File: config.mk
export PLATFORM = asap7
export DESIGN_NAME = pipeline_ctrl
export DESIGN_NICKNAME = d
export VERILOG_FILES = /design/src/rtl/pipeline_ctrl_pkg.sv /design/src/rtl/pipeline_ctrl.sv
export SDC_FILE = /design/constraint.sdc
export NUM_CORES = 1
export LEC_CHECK = 0
export BUFFER_PORTS_ARGS = -buffer_cell BUFx3_ASAP7_75t_R
export CORE_ASPECT_RATIO = 0.9
export CORE_MARGIN = 0.75
export CORE_UTILIZATION = 37
export CORNER = BC
export CTS_BUF_LIST = BUFx2_ASAP7_75t_R
export DETAILED_ROUTE_END_ITERATION = 10
export PLACE_DENSITY = 0.73
export SYNTH_ARGS = -nofsm -noshare
export SYNTH_HDL_FRONTEND = slang
export SYNTH_SLANG_ARGS = --single-unit
File: constraint.sdc
# times in ps, capacitances in fF
create_clock -name clk -period 130 [get_ports clk]
set_input_delay 26 -clock clk [delete_from_list [all_inputs] [get_ports clk]]
set_output_delay 26 -clock clk [all_outputs]
set_load 1 [all_outputs]
File: src/rtl/pipeline_ctrl_pkg.sv
// Shared definitions for the pipeline controller: stall bus layout, FSM states
// and the default exception entry point.
package pipeline_ctrl_pkg;

  // Width of the per-stage hold bus.
  localparam int unsigned StallBus = 6;

  // Bit positions on the stall bus, fetch side first.
  localparam int unsigned StallPc   = 0;
  localparam int unsigned StallIfId = 1;
  localparam int unsigned StallIdEx = 2;
  localparam int unsigned StallExMem = 3;
  localparam int unsigned StallMemWb = 4;
  localparam int unsigned StallWb   = 5;

  localparam logic [31:0] DefaultExcVector = 32'hBFC00380;

  typedef enum logic [1:0] {
    StRun    = 2'd0,
    StWaitIf = 2'd1,
    StFlush  = 2'd2
  } ctrl_state_e;

  // Hold mask covering every stage from the PC up to and including bit idx.
  function automatic logic [StallBus-1:0] stall_through(input int unsigned idx);
    logic [StallBus-1:0] mask;
    mask = '0;
    for (int unsigned i = 0; i < StallBus; i++) begin
      if (i <= idx) mask[i] = 1'b1;
    end
    return mask;
  endfunction

endpackage

File: src/rtl/pipeline_ctrl.sv
// Pipeline hazard/exception controller: priority-encodes per-stage stall
// requests and turns a committed exception or ERET into a single-cycle flush
// with a redirect PC, waiting for any in-flight fetch to finish first.
// Optional performance counters are built when PIPELINE_CTRL_PERF_CNT_EN is defined.
module pipeline_ctrl
  import pipeline_ctrl_pkg::*;
#(
  parameter logic [31:0] EXC_VECTOR = DefaultExcVector
) (
  input  logic                clk,
  input  logic                reset,
  input  logic                stallreq_if,
  input  logic                stallreq_id,
  input  logic                stallreq_ex,
  input  logic                stallreq_mem,
  input  logic                exc_valid,
  input  logic                exc_is_eret,
  input  logic [31:0]         cp0_epc,
  output logic [StallBus-1:0] stall,
  output logic                flush,
  output logic [31:0]         new_pc,
  output logic [31:0]         stall_cycles,
  output logic [31:0]         flush_count
);

  ctrl_state_e state_q, state_d;
  logic [31:0] target_q, target_d;

  // State and redirect-target registers.
  always_ff @(posedge clk) begin
    if (reset) begin
      state_q  <= StRun;
      target_q <= 32'h0;
    end else begin
      state_q  <= state_d;
      target_q <= target_d;
    end
  end

  // Next state, target capture and stall/flush/new_pc decode.
  always_comb begin
    state_d  = state_q;
    target_d = target_q;
    stall    = '0;
    flush    = 1'b0;
    new_pc   = 32'h0;

    unique case (state_q)
      StRun: begin
        if (stallreq_mem)     stall = stall_through(StallMemWb);
        else if (stallreq_ex) stall = stall_through(StallExMem);
        else if (stallreq_id) stall = stall_through(StallIdEx);
        else if (stallreq_if) stall = stall_through(StallIfId);

        if (exc_valid) begin
          target_d = exc_is_eret ? cp0_epc : EXC_VECTOR;
          // An outstanding fetch must drain before the redirect takes effect.
          state_d  = stallreq_if ? StWaitIf : StFlush;
        end
      end
      StWaitIf: begin
        // Freeze everything; later exceptions belong to squashed instructions.
        stall = stall_through(StallWb);
        if (!stallreq_if) state_d = StFlush;
      end
      StFlush: begin
        flush   = 1'b1;
        new_pc  = target_q;
        state_d = StRun;
      end
      default: state_d = StRun;
    endcase
  end

`ifdef PIPELINE_CTRL_PERF_CNT_EN
  logic [31:0] stall_cycles_q;
  logic [31:0] flush_count_q;

  // Free-running wrap-around event counters.
  always_ff @(posedge clk) begin
    if (reset) begin
      stall_cycles_q <= 32'h0;
      flush_count_q  <= 32'h0;
    end else begin
      if (stall != '0) stall_cycles_q <= stall_cycles_q + 32'd1;
      if (flush)       flush_count_q  <= flush_count_q + 32'd1;
    end
  end

  assign stall_cycles = stall_cycles_q;
  assign flush_count  = flush_count_q;
`else
  assign stall_cycles = 32'h0;
  assign flush_count  = 32'h0;
`endif

endmodule

==> impl_metrics.ini, run 1 <==
[clock_tree]
clock_sinks = 34
cts_buffer_depth = 2
clk_root_buffer_cell = BUFx2_ASAP7_75t_R
clock_pin_slew_on_the_worst_setup_and_hold_paths_ps = 27
cts-buffers-inserted = 5
clkLatencyLatePin_ps = 37
htreeDepth = 2
cts_tree = done

[worst_setup_path]
setup.reg_to_reg.worst_slack_ps = -40
critical_path_class = flip-flop to output pin
critPathMaxFanout = 5
slowest_stage = DFFHQNx2_ASAP7_75t_R
critical_path.max_stage_delay_ps = 47
crit_chain = BUFx6f, NAND2x2, BUFx6f, NOR2x1, BUFx3
critical_path.most_common_cell = BUFx6f_ASAP7_75t_R
cp_data_required_time_ps = 104
timing.reg2reg.worst_path_depth = 7
crit_path_end_kind = output pin
reg2reg_capture_point = target_q[5]
cp-start-kind = flip-flop
timing.critical_path.arrival_ps = 160
regToRegStartpoint = state_q[0]

[synthesis]
netlist-cell-type-count = 17
synth.top_cell.area_share_pct = 33.8
synthMostInstantiatedCell = BUFx2_ASAP7_75t_R
postSynthAreaPerCell_um2 = 0.111
synth.top_cells.by_area = DFFHQNx1_ASAP7_75t_R, BUFx2_ASAP7_75t_R, NOR2x1_ASAP7_75t_R, AND3x1_ASAP7_75t_R, OA21x2_ASAP7_75t_R
synthCells = 265
post_synthesis_sequential_area_ratio_pct = 33.8
ys_seq_elements = 34
yosysTopAreaCell = DFFHQNx1_ASAP7_75t_R
yosys_most_used_dff = DFFHQNx1_ASAP7_75t_R
synth_async_sr_flop_share_pct = 0
synth.cell_area_um2 = 29.4
post_synth_most_frequent_cells = BUFx2_ASAP7_75t_R, NOR2x1_ASAP7_75t_R, DFFHQNx1_ASAP7_75t_R
yosysWarningCount = 1

[min_path]
hold_path_class = input pin to flip-flop
worst_hold_startpoint = cp0_epc[30]
min_path_cells = 3
worstHoldEndpoint = target_q[30]

[power]
power_density_nw_per_um2 = 22400
p_leak_uw = 0.0259
worst_ir_drop_vdd_mv = 6.59

[routing]
remaining_drc_errors = 0
dr_total_vias = 2331
dr_wl_m3_um = 267
routed_wl_per_cell_um = 1.49
route.detailed.vias_per_inst = 5.42
wl_m4_um = 68
drt_first_iter_violations = 48
antenna_left = 0
routed_length_on_m2_um = 249
drt_pass1_iterations = 4
totalWireLength_um = 640

[timing]
rsz0062_at_grt = yes
post-route-period-util_pct = 143
relSlewSlack_pct = 79.9
timing_hold_violations_final = 0
tightestPinTransition_ps = 64.4
final_critical_path_setup_slack_ps = -56.3
drv_slew = 0
finalWorstPathRequiredPeriod_ps = 186
report.final.setup_viol = 71
maxClockFrequency_mhz = 5370
finalClockSkew_ps = 2.34

[layout]
fillerInstances = 465
antenna_cells_inserted = 0
final_core_util_pct = 51.3
finish.net_count = 407
final_cell_area_um2 = 40.1
area_growth_syn_to_fin_pct = 36.6
drive_gt1_share_pct = 47.0

[place]
finalWeightedCongestion = 0.528
io_buffers = 78
place_hpwl_um = 462
placement.cell_area_um2 = 36.2

[run_status]
run_status = finished, violations left
failing_checks = negative setup slack

[floorplan]
ioPinCount = 143
start_util_pct = 37.5
placementRows = 31
design.die.area_um2 = 108
placeableCoreArea_um2 = 78.2
floorplan.die.height_um = 9.95
chipWidth_um = 10.9

[global_routing]
gr-usage-all-layers_pct = 6.68
grt_pass1_vias = 2345
grt_max_degree = 33
grt_pass1_wl_um = 958
global_route.overflow_total = 0

[flow_run]
max_cap_violations = 0
==> layout make-up <==
| type | instances | area (µm²) | share of cell area (%) |
|---|---|---|---|
| tie cells | 64 | 2.80 | 6.98 |
| inverters | 18 | 0.846 | 2.11 |
| repair buffers | 116 | 11.6 | 28.8 |
| well taps | 62 | 1.81 | 4.51 |
| flip-flops and latches | 34 | 9.93 | 24.8 |
| multi-input cells | 128 | 12.6 | 31.4 |
| clock buffers | 5 | 0.365 | 0.909 |
| clock inverters | 3 | 0.204 | 0.509 |
==> what timing repair did <==
item / CTS / global route
setup endpoints to repair: 71 / 71
hold endpoints to repair: 0 / 1
setup buffers: 4 / 7
gates resized for setup: 14 / 28
cloned: 2 / 5
pin swaps: 2 / 13
hold buffers: 0 / 1
==> layer usage <==
layer | track usage, % | part of all wire, % | up-vias
M3 | 11.8 | 42 | 203
M2 | 14.0 | 39 | 1120
M1 | - | - | 928
M5 | 3.76 | 8.6 | 0
M4 | 3.45 | 11 | 80
M6 | 0 | 0 | 0
M7 | 0 | 0 | -
==> metrics by stage <==
stage                     setup TNS, ps  hold slack (ps)  total power, µW  worst slack, ps  std cells
after floorplan                    -681             28.9              633            -19.3        328
after global placement            -1156             42.0              655            -28.0        403
after detailed placement          -1230             42.0              656            -31.5        403
after CTS                         -2863          0.00344              867            -56.2        417
after global routing              -3497             4.95              932            -63.4        430
final                             -3090             7.67              899            -56.3        430
==> report_power, final <==
group	switching (µW)	internal, µW
Combinational	113	146
Sequential	13.5	421
Clock	143	62.1
==> worst max-delay path by stage <==
stage / startpoint / cells after the start / slack [ps] / endpoint
floorplan: state_q[0] / 6 / -19 / target_q[10]
global placement: state_q[0] / 5 / -28 / stall[1]
detailed placement: state_q[0] / 5 / -31 / stall[1]
CTS: state_q[0] / 5 / -56 / stall[1]
global route: state_q[0] / 5 / -63 / new_pc[16]
finish: state_q[0] / 5 / -56 / new_pc[16]
==> cell families after synthesis <==
family / Yosys count / share of synthesized area, %
simple gates: 91 / 27.4
buf+inv: 102 / 24.9
flops: 34 / 33.8
other cells: 1 / 0.149
compound gates: 37 / 13.8
==> flip-flops by register name (all words and copies together), names as in the netlist <==
| name | count |
|---|---|
| state_q | 2 |
| target_q | 32 |
==> placed cells by master (no fill, tap or decap), types with 3 or more instances in the layout <==
| master | netlist | layout |
|---|---|---|
| AND2x2_ASAP7_75t_R | 3 | 3 |
| AND3x1_ASAP7_75t_R | 33 | 32 |
| BUFx2_ASAP7_75t_R | 77 | 6 |
| BUFx3_ASAP7_75t_R | 0 | 94 |
| BUFx6f_ASAP7_75t_R | 3 | 18 |
| DFFHQNx1_ASAP7_75t_R | 34 | 33 |
| INVx1_ASAP7_75t_R | 18 | 15 |
| INVx2_ASAP7_75t_R | 0 | 4 |
| NOR2x1_ASAP7_75t_R | 40 | 37 |
| NOR2x2_ASAP7_75t_R | 0 | 3 |
| OA211x2_ASAP7_75t_R | 13 | 13 |
| OA21x2_ASAP7_75t_R | 21 | 21 |
| OR3x1_ASAP7_75t_R | 12 | 12 |
| TIELOx1_ASAP7_75t_R | 1 | 64 |
==> critical path: cells and delay by family, from the launching register on <==
kind,cells,cell delay (ps)
AND/OR/NAND/NOR,2,23
buffers and inverters,3,51
flip-flops,1,47
No activity file was read; power rests on OpenSTA's default activity.
==> run 2, diff against run 1 <==
==> constraint.sdc (replaced) <==
# times in ps, capacitances in fF
create_clock -name clk -period 166 [get_ports clk]
set_input_delay 33.2 -clock clk [delete_from_list [all_inputs] [get_ports clk]]
set_output_delay 33.2 -clock clk [all_outputs]
set_load 1 [all_outputs]
==> impl_metrics.ini, run 2 (synthesis results as in run 1) <==
[routing]
remaining_drc_errors = 0
route.detailed.vias_per_inst = 5.55
totalWireLength_um = 633
antenna_left = 0
drt_first_iter_violations = 38
routed_wl_per_cell_um = 1.53
dr_total_vias = 2292
drt_pass1_iterations = 3

[worst_setup_path]
crit_chain = BUFx3, OA31x2, AO21x1, BUFx3
critical_path_class = flip-flop to output pin
critical_path.most_common_cell = BUFx3_ASAP7_75t_R
cp_data_required_time_ps = 133
critPathTopFamily = flip-flops
worst-path-buf-inv = 2
timing.reg2reg.worst_path_depth = 5
slowest_stage = DFFHQNx1_ASAP7_75t_R
reg2reg_capture_point = target_q[7]
timing.critical_path.arrival_ps = 160
critPathMaxFanout = 4
cp-start-kind = flip-flop
worstSetupStartpoint = state_q[1]
regToRegStartpoint = state_q[0]
critical_path.max_stage_delay_ps = 48
crit_path_end_kind = output pin
setup.reg_to_reg.worst_slack_ps = 8

[run_status]
failing_checks = negative setup slack
run_status = finished, violations left

[power]
power.clock.fraction_pct = 23.8
worst_ir_drop_vdd_mv = 4.34
finalPower_uw = 663
p_leak_uw = 0.0231
power_switching_share_pct = 29.5
power_spent_charging_and_discharging_nets_uw = 196
share_comb_of_total_power_pct = 25.0
total_internal_power_uw = 468
seq_power_share_pct = 51.3
power_density_nw_per_um2 = 17900

[timing]
relSlewSlack_pct = 78.4
timing_hold_violations_final = 0
rsz0062_at_grt = yes
maxClockFrequency_mhz = 5190
tightestPinTransition_ps = 69.1
finalWorstPathRequiredPeriod_ps = 193
totalNegativeSetupSlack_ps = -902
post-route-period-util_pct = 116
drv_slew = 0
report.final.setup_viol = 39
finalClockSkew_ps = 2.25
final_critical_path_setup_slack_ps = -26.8

[flow_run]
max_cap_violations = 0

[floorplan]
placeableCoreArea_um2 = 78.2
floorplan.die.height_um = 9.95
placementRows = 31
ioPinCount = 143
design.die.area_um2 = 108
start_util_pct = 37.5
chipWidth_um = 10.9

[layout]
top_register = target_q
largestRegisters = target_q x32, state_q x2
antenna_cells_inserted = 0
layout.cells.most_common_list = BUFx3_ASAP7_75t_R, TIELOx1_ASAP7_75t_R, NOR2x1_ASAP7_75t_R
fillerInstances = 460
final_cell_area_um2 = 37.1
number_of_flip_flops_in_the_largest_register = 32
drive_gt1_share_pct = 42.5
fin_cells = 413
leading_cell_type_in_the_layout_fill_and_taps_excluded = BUFx3_ASAP7_75t_R
area_growth_syn_to_fin_pct = 26.3
finish.net_count = 390

[place]
placement.cell_area_um2 = 35.7
io_buffers = 78
placed_cell_count = 399
pre_cts_slack_ps = 6.62
place_hpwl_um = 473
finalWeightedCongestion = 0.528

[clock_tree]
clk_root_buffer_cell = BUFx2_ASAP7_75t_R
clkLatencyLatePin_ps = 37
clock_pin_slew_on_the_worst_setup_and_hold_paths_ps = 22
clock_sinks = 34
cts-buffers-inserted = 5
htreeDepth = 2
cts_tree = done
cts_buffer_depth = 2

[min_path]
min_path_cells = 2
worst_hold_startpoint = stallreq_if
hold_path_class = input pin to flip-flop
worstHoldEndpoint = state_q[0]

[global_routing]
global_route.overflow_total = 0
grt_max_degree = 30
gr-usage-all-layers_pct = 7.05
grt_pass1_wl_um = 994
grt_pass1_vias = 2357
==> run 2: cell count changes in the layout (fill, tap and decap cells not counted), sizes merged <==
cell | previous run | this run
BUF | 121 | 105
INV | 21 | 20
==> run 2: power groups by stage <==
stage	logic (µW)	clock network [µW]	registers (µW)
final	166	158	340
after global routing	174	170	341
after CTS	165	160	340
after detailed placement	158	0	352
after global placement	156	0	352
after floorplan	143	0	351
==> run 2: routing by layer <==
| metal | GRT usage (%) | routed length, µm |
|---|---|---|
| M7 | 0 | 0 |
| M6 | 0 | 0 |
| M5 | 4.35 | 61 |
| M4 | 3.23 | 72 |
| M3 | 12.3 | 265 |
| M2 | 15.0 | 233 |
==> run 2: worst reg2reg max path: stages (launching register included) <==
cell and delay [ps]:
DFFHQNx1_ASAP7_75t_R 44, BUFx3_ASAP7_75t_R 19, BUFx3_ASAP7_75t_R 13, NAND3x1_ASAP7_75t_R 33, OR3x1_ASAP7_75t_R 23, OA211x2_ASAP7_75t_R 19
==> run 2: how the worst max path moves through the flow <==
| stage | cells after the start | endpoint | slack, ps |
|---|---|---|---|
| after floorplan | 5 | new_pc[0] | 10 |
| after global placement | 5 | new_pc[3] | 8 |
| after detailed placement | 5 | stall[0] | 7 |
| after CTS | 4 | stall[0] | -27 |
| after global routing | 4 | stall[1] | -33 |
| final | 4 | stall[1] | -27 |
==> run 2: repair_timing <==
| action | CTS | global route |
|---|---|---|
| hold endpoints to repair | 0 | 0 |
| cloned | 2 | 0 |
| gates resized for setup | 8 | 1 |
| setup endpoints to repair | 39 | 39 |
| hold buffers | 0 | 0 |
| setup buffers | 4 | 0 |
| pin swaps | 2 | 0 |
==> run 2: layout make-up <==
cell class | count | area, µm² | share of cell area [%]
multi-input combinational | 128 | 12.1 | 32.8
sequential | 34 | 9.91 | 26.7
timing repair buffer | 99 | 9.04 | 24.4
tie | 64 | 2.80 | 7.55
tap | 62 | 1.81 | 4.88
inverter | 18 | 0.816 | 2.20
clock buffer | 6 | 0.437 | 1.18
clock inverter | 2 | 0.117 | 0.315
==> run 2: through the flow <==
stage,hold WS (ps),util (%)
floorplan,36.1,-
global placement,49.3,45.7
detailed placement,49.5,45.7
CTS,6.75,47.4
global route,5.20,47.4
finish,7.61,47.4
==> run 3, diff against run 2 <==
==> config.mk (replaced) <==
export PLATFORM = asap7
export DESIGN_NAME = pipeline_ctrl
export DESIGN_NICKNAME = d
export VERILOG_FILES = /design/src/rtl/pipeline_ctrl_pkg.sv /design/src/rtl/pipeline_ctrl.sv
export SDC_FILE = /design/constraint.sdc
export NUM_CORES = 1
export LEC_CHECK = 0
export CORE_ASPECT_RATIO = 0.9
export CORE_MARGIN = 0.75
export CORE_UTILIZATION = 35
export CORNER = BC
export CTS_BUF_LIST = BUFx2_ASAP7_75t_R
export CTS_CLUSTER_SIZE = 10
export DETAILED_ROUTE_END_ITERATION = 10
export DONT_BUFFER_PORTS = 1
export SYNTH_ARGS = -nofsm -noshare
export SYNTH_HDL_FRONTEND = slang
export SYNTH_SLANG_ARGS = --single-unit
==> impl_metrics.ini, run 3 (synthesis results as in run 1) <==
[worst_setup_path]
critPathMaxFanout = 4
timing.critical_path.arrival_ps = 147
crit_chain = BUFx3, INVx3, OA31x2, AO21x1
timing.reg2reg.worst_path_depth = 5
crit_path_end_kind = output pin
setup.reg_to_reg.worst_slack_ps = -0.4
reg2reg_capture_point = target_q[18]
critical_path.max_stage_delay_ps = 44
regToRegStartpoint = state_q[1]
endpoint = stall[1]
worstSetupStartpoint = state_q[0]
cp-start-kind = flip-flop
critical_path_class = flip-flop to output pin
cp_data_required_time_ps = 133
slowest_stage = DFFHQNx1_ASAP7_75t_R

[layout]
layout.cells.most_common_list = TIELOx1_ASAP7_75t_R, DFFHQNx1_ASAP7_75t_R, AND3x1_ASAP7_75t_R
finish.net_count = 312
top_register = target_q
leading_cell_type_in_the_layout_fill_and_taps_excluded = TIELOx1_ASAP7_75t_R
largestRegisters = target_q x32, state_q x2
area_growth_syn_to_fin_pct = 8.29
number_of_flip_flops_in_the_largest_register = 32
drive_gt1_share_pct = 33.3
antenna_cells_inserted = 0

[floorplan]
ioPinCount = 143
placementRows = 31
start_util_pct = 36.5
floorplan.die.height_um = 10.2
design.die.area_um2 = 114
placeableCoreArea_um2 = 80.5
chipWidth_um = 11.2

[timing]
tightestPinTransition_ps = 69.0
post-route-period-util_pct = 109
finalWorstPathRequiredPeriod_ps = 181
maxClockFrequency_mhz = 5540
rsz0062_at_grt = yes
final_critical_path_setup_slack_ps = -14.5
timing_hold_violations_final = 0
relSlewSlack_pct = 78.5
drv_slew = 0
report.final.setup_viol = 39
holdWs_ps = 4.00
finalClockSkew_ps = 2.38

[clock_tree]
cts-buffers-inserted = 5
clk_root_buffer_cell = BUFx2_ASAP7_75t_R
cts_buffer_depth = 2
clock_pin_slew_on_the_worst_setup_and_hold_paths_ps = 26
htreeDepth = 2
clkLatencyLatePin_ps = 37
cts_tree = done
clock_sinks = 34

[power]
p_leak_uw = 0.0177
power_spent_charging_and_discharging_nets_uw = 198
power_switching_share_pct = 30.9
seq_power_share_pct = 53.3
total_internal_power_uw = 444
power_density_nw_per_um2 = 20200
power.clock.fraction_pct = 26.3
share_comb_of_total_power_pct = 20.4
worst_ir_drop_vdd_mv = 4.06

[min_path]
hold_path_class = input pin to flip-flop

[global_routing]
grt_pass1_vias = 1911
global_route.overflow_total = 0
grt_max_degree = 28
gr-usage-all-layers_pct = 6.17
grt_pass1_wl_um = 881

[place]
pre_cts_slack_ps = 8.98
finalWeightedCongestion = 0.529
place_hpwl_um = 430
io_buffers = 0

[routing]
totalWireLength_um = 597
dr_total_vias = 1924
drt_pass1_iterations = 4
route.detailed.vias_per_inst = 5.74
antenna_left = 0
drt_first_iter_violations = 33
routed_wl_per_cell_um = 1.78
remaining_drc_errors = 0

[run_status]
failing_checks = negative setup slack
run_status = finished, violations left

[flow_run]
max_cap_violations = 0
run 3: cell types whose count changed in the layout (fill, tap and decap cells not counted), sizes merged:
| cell | previous run | this run |
|---|---|---|
| BUF | 105 | 27 |
run 3: worst max-delay path, delay by kind of cell (launching register included):
family / cells / cell delay (ps)
flops: 1 / 44
compound gates: 2 / 40
buf+inv: 2 / 25
run 3: worst min-delay path by stage:
stage                      startpoint            to  slack (ps)  cells after the start
after floorplan           stallreq_if    state_q[0]          36                      1
after global placement    stallreq_if    state_q[0]          37                      1
after detailed placement  stallreq_if    state_q[0]          36                      1
after CTS                 cp0_epc[30]  target_q[30]           3                      2
after global routing       cp0_epc[0]   target_q[0]         0.1                      2
final                      cp0_epc[0]   target_q[0]           4                      2
run 3: metal layers:
layer	track usage, %	routed length, µm	share of wire (%)
M2	13.2	228	38
M3	9.53	221	37
M4	3.72	77	13
M5	4.43	69	12
M6	0	0	0
M7	0	0	0
run 3: power groups by stage:
| stage | registers (µW) | logic, µW | clock network, µW |
|---|---|---|---|
| 6_report | 342 | 131 | 169 |
| 5_1_grt | 343 | 138 | 186 |
| 4_1_cts | 342 | 124 | 176 |
| 3_3_place_gp | 352 | 110 | 0 |
| 3_5_place_dp | 352 | 111 | 0 |
| 2_1_floorplan | 351 | 143 | 0 |
run 3: through the flow:
stage                     util, %  instance area (µm²)  std cells  power, µW  TNS, ps
after floorplan                 -                 32.1        328        493        0
after global placement       35.5                 28.5        317        462        0
after detailed placement     35.5                 28.5        317        463        0
after CTS                    38.5                 31.0        333        642     -477
after global routing         39.5                 31.8        335        667     -755
final                        39.5                 31.8        335        642     -425
run 3: final cells by class:
cell class | instances | area [µm²]
timing repair buffer | 21 | 2.46
fill | 424 | 48.7
sequential | 34 | 9.91
tie | 64 | 2.80
multi-input combinational | 128 | 13.3
clock buffer | 6 | 0.437
tap | 62 | 1.81
clock inverter | 2 | 0.160
inverter | 18 | 0.860
run 3: repair_timing:
action,CTS,global route
setup buffers,4,0
hold buffers,1,1
pin swaps,2,1
gates resized for setup,29,11
gates cloned,3,1
endpoints found under the hold margin,2,1
setup endpoints to repair,37,58
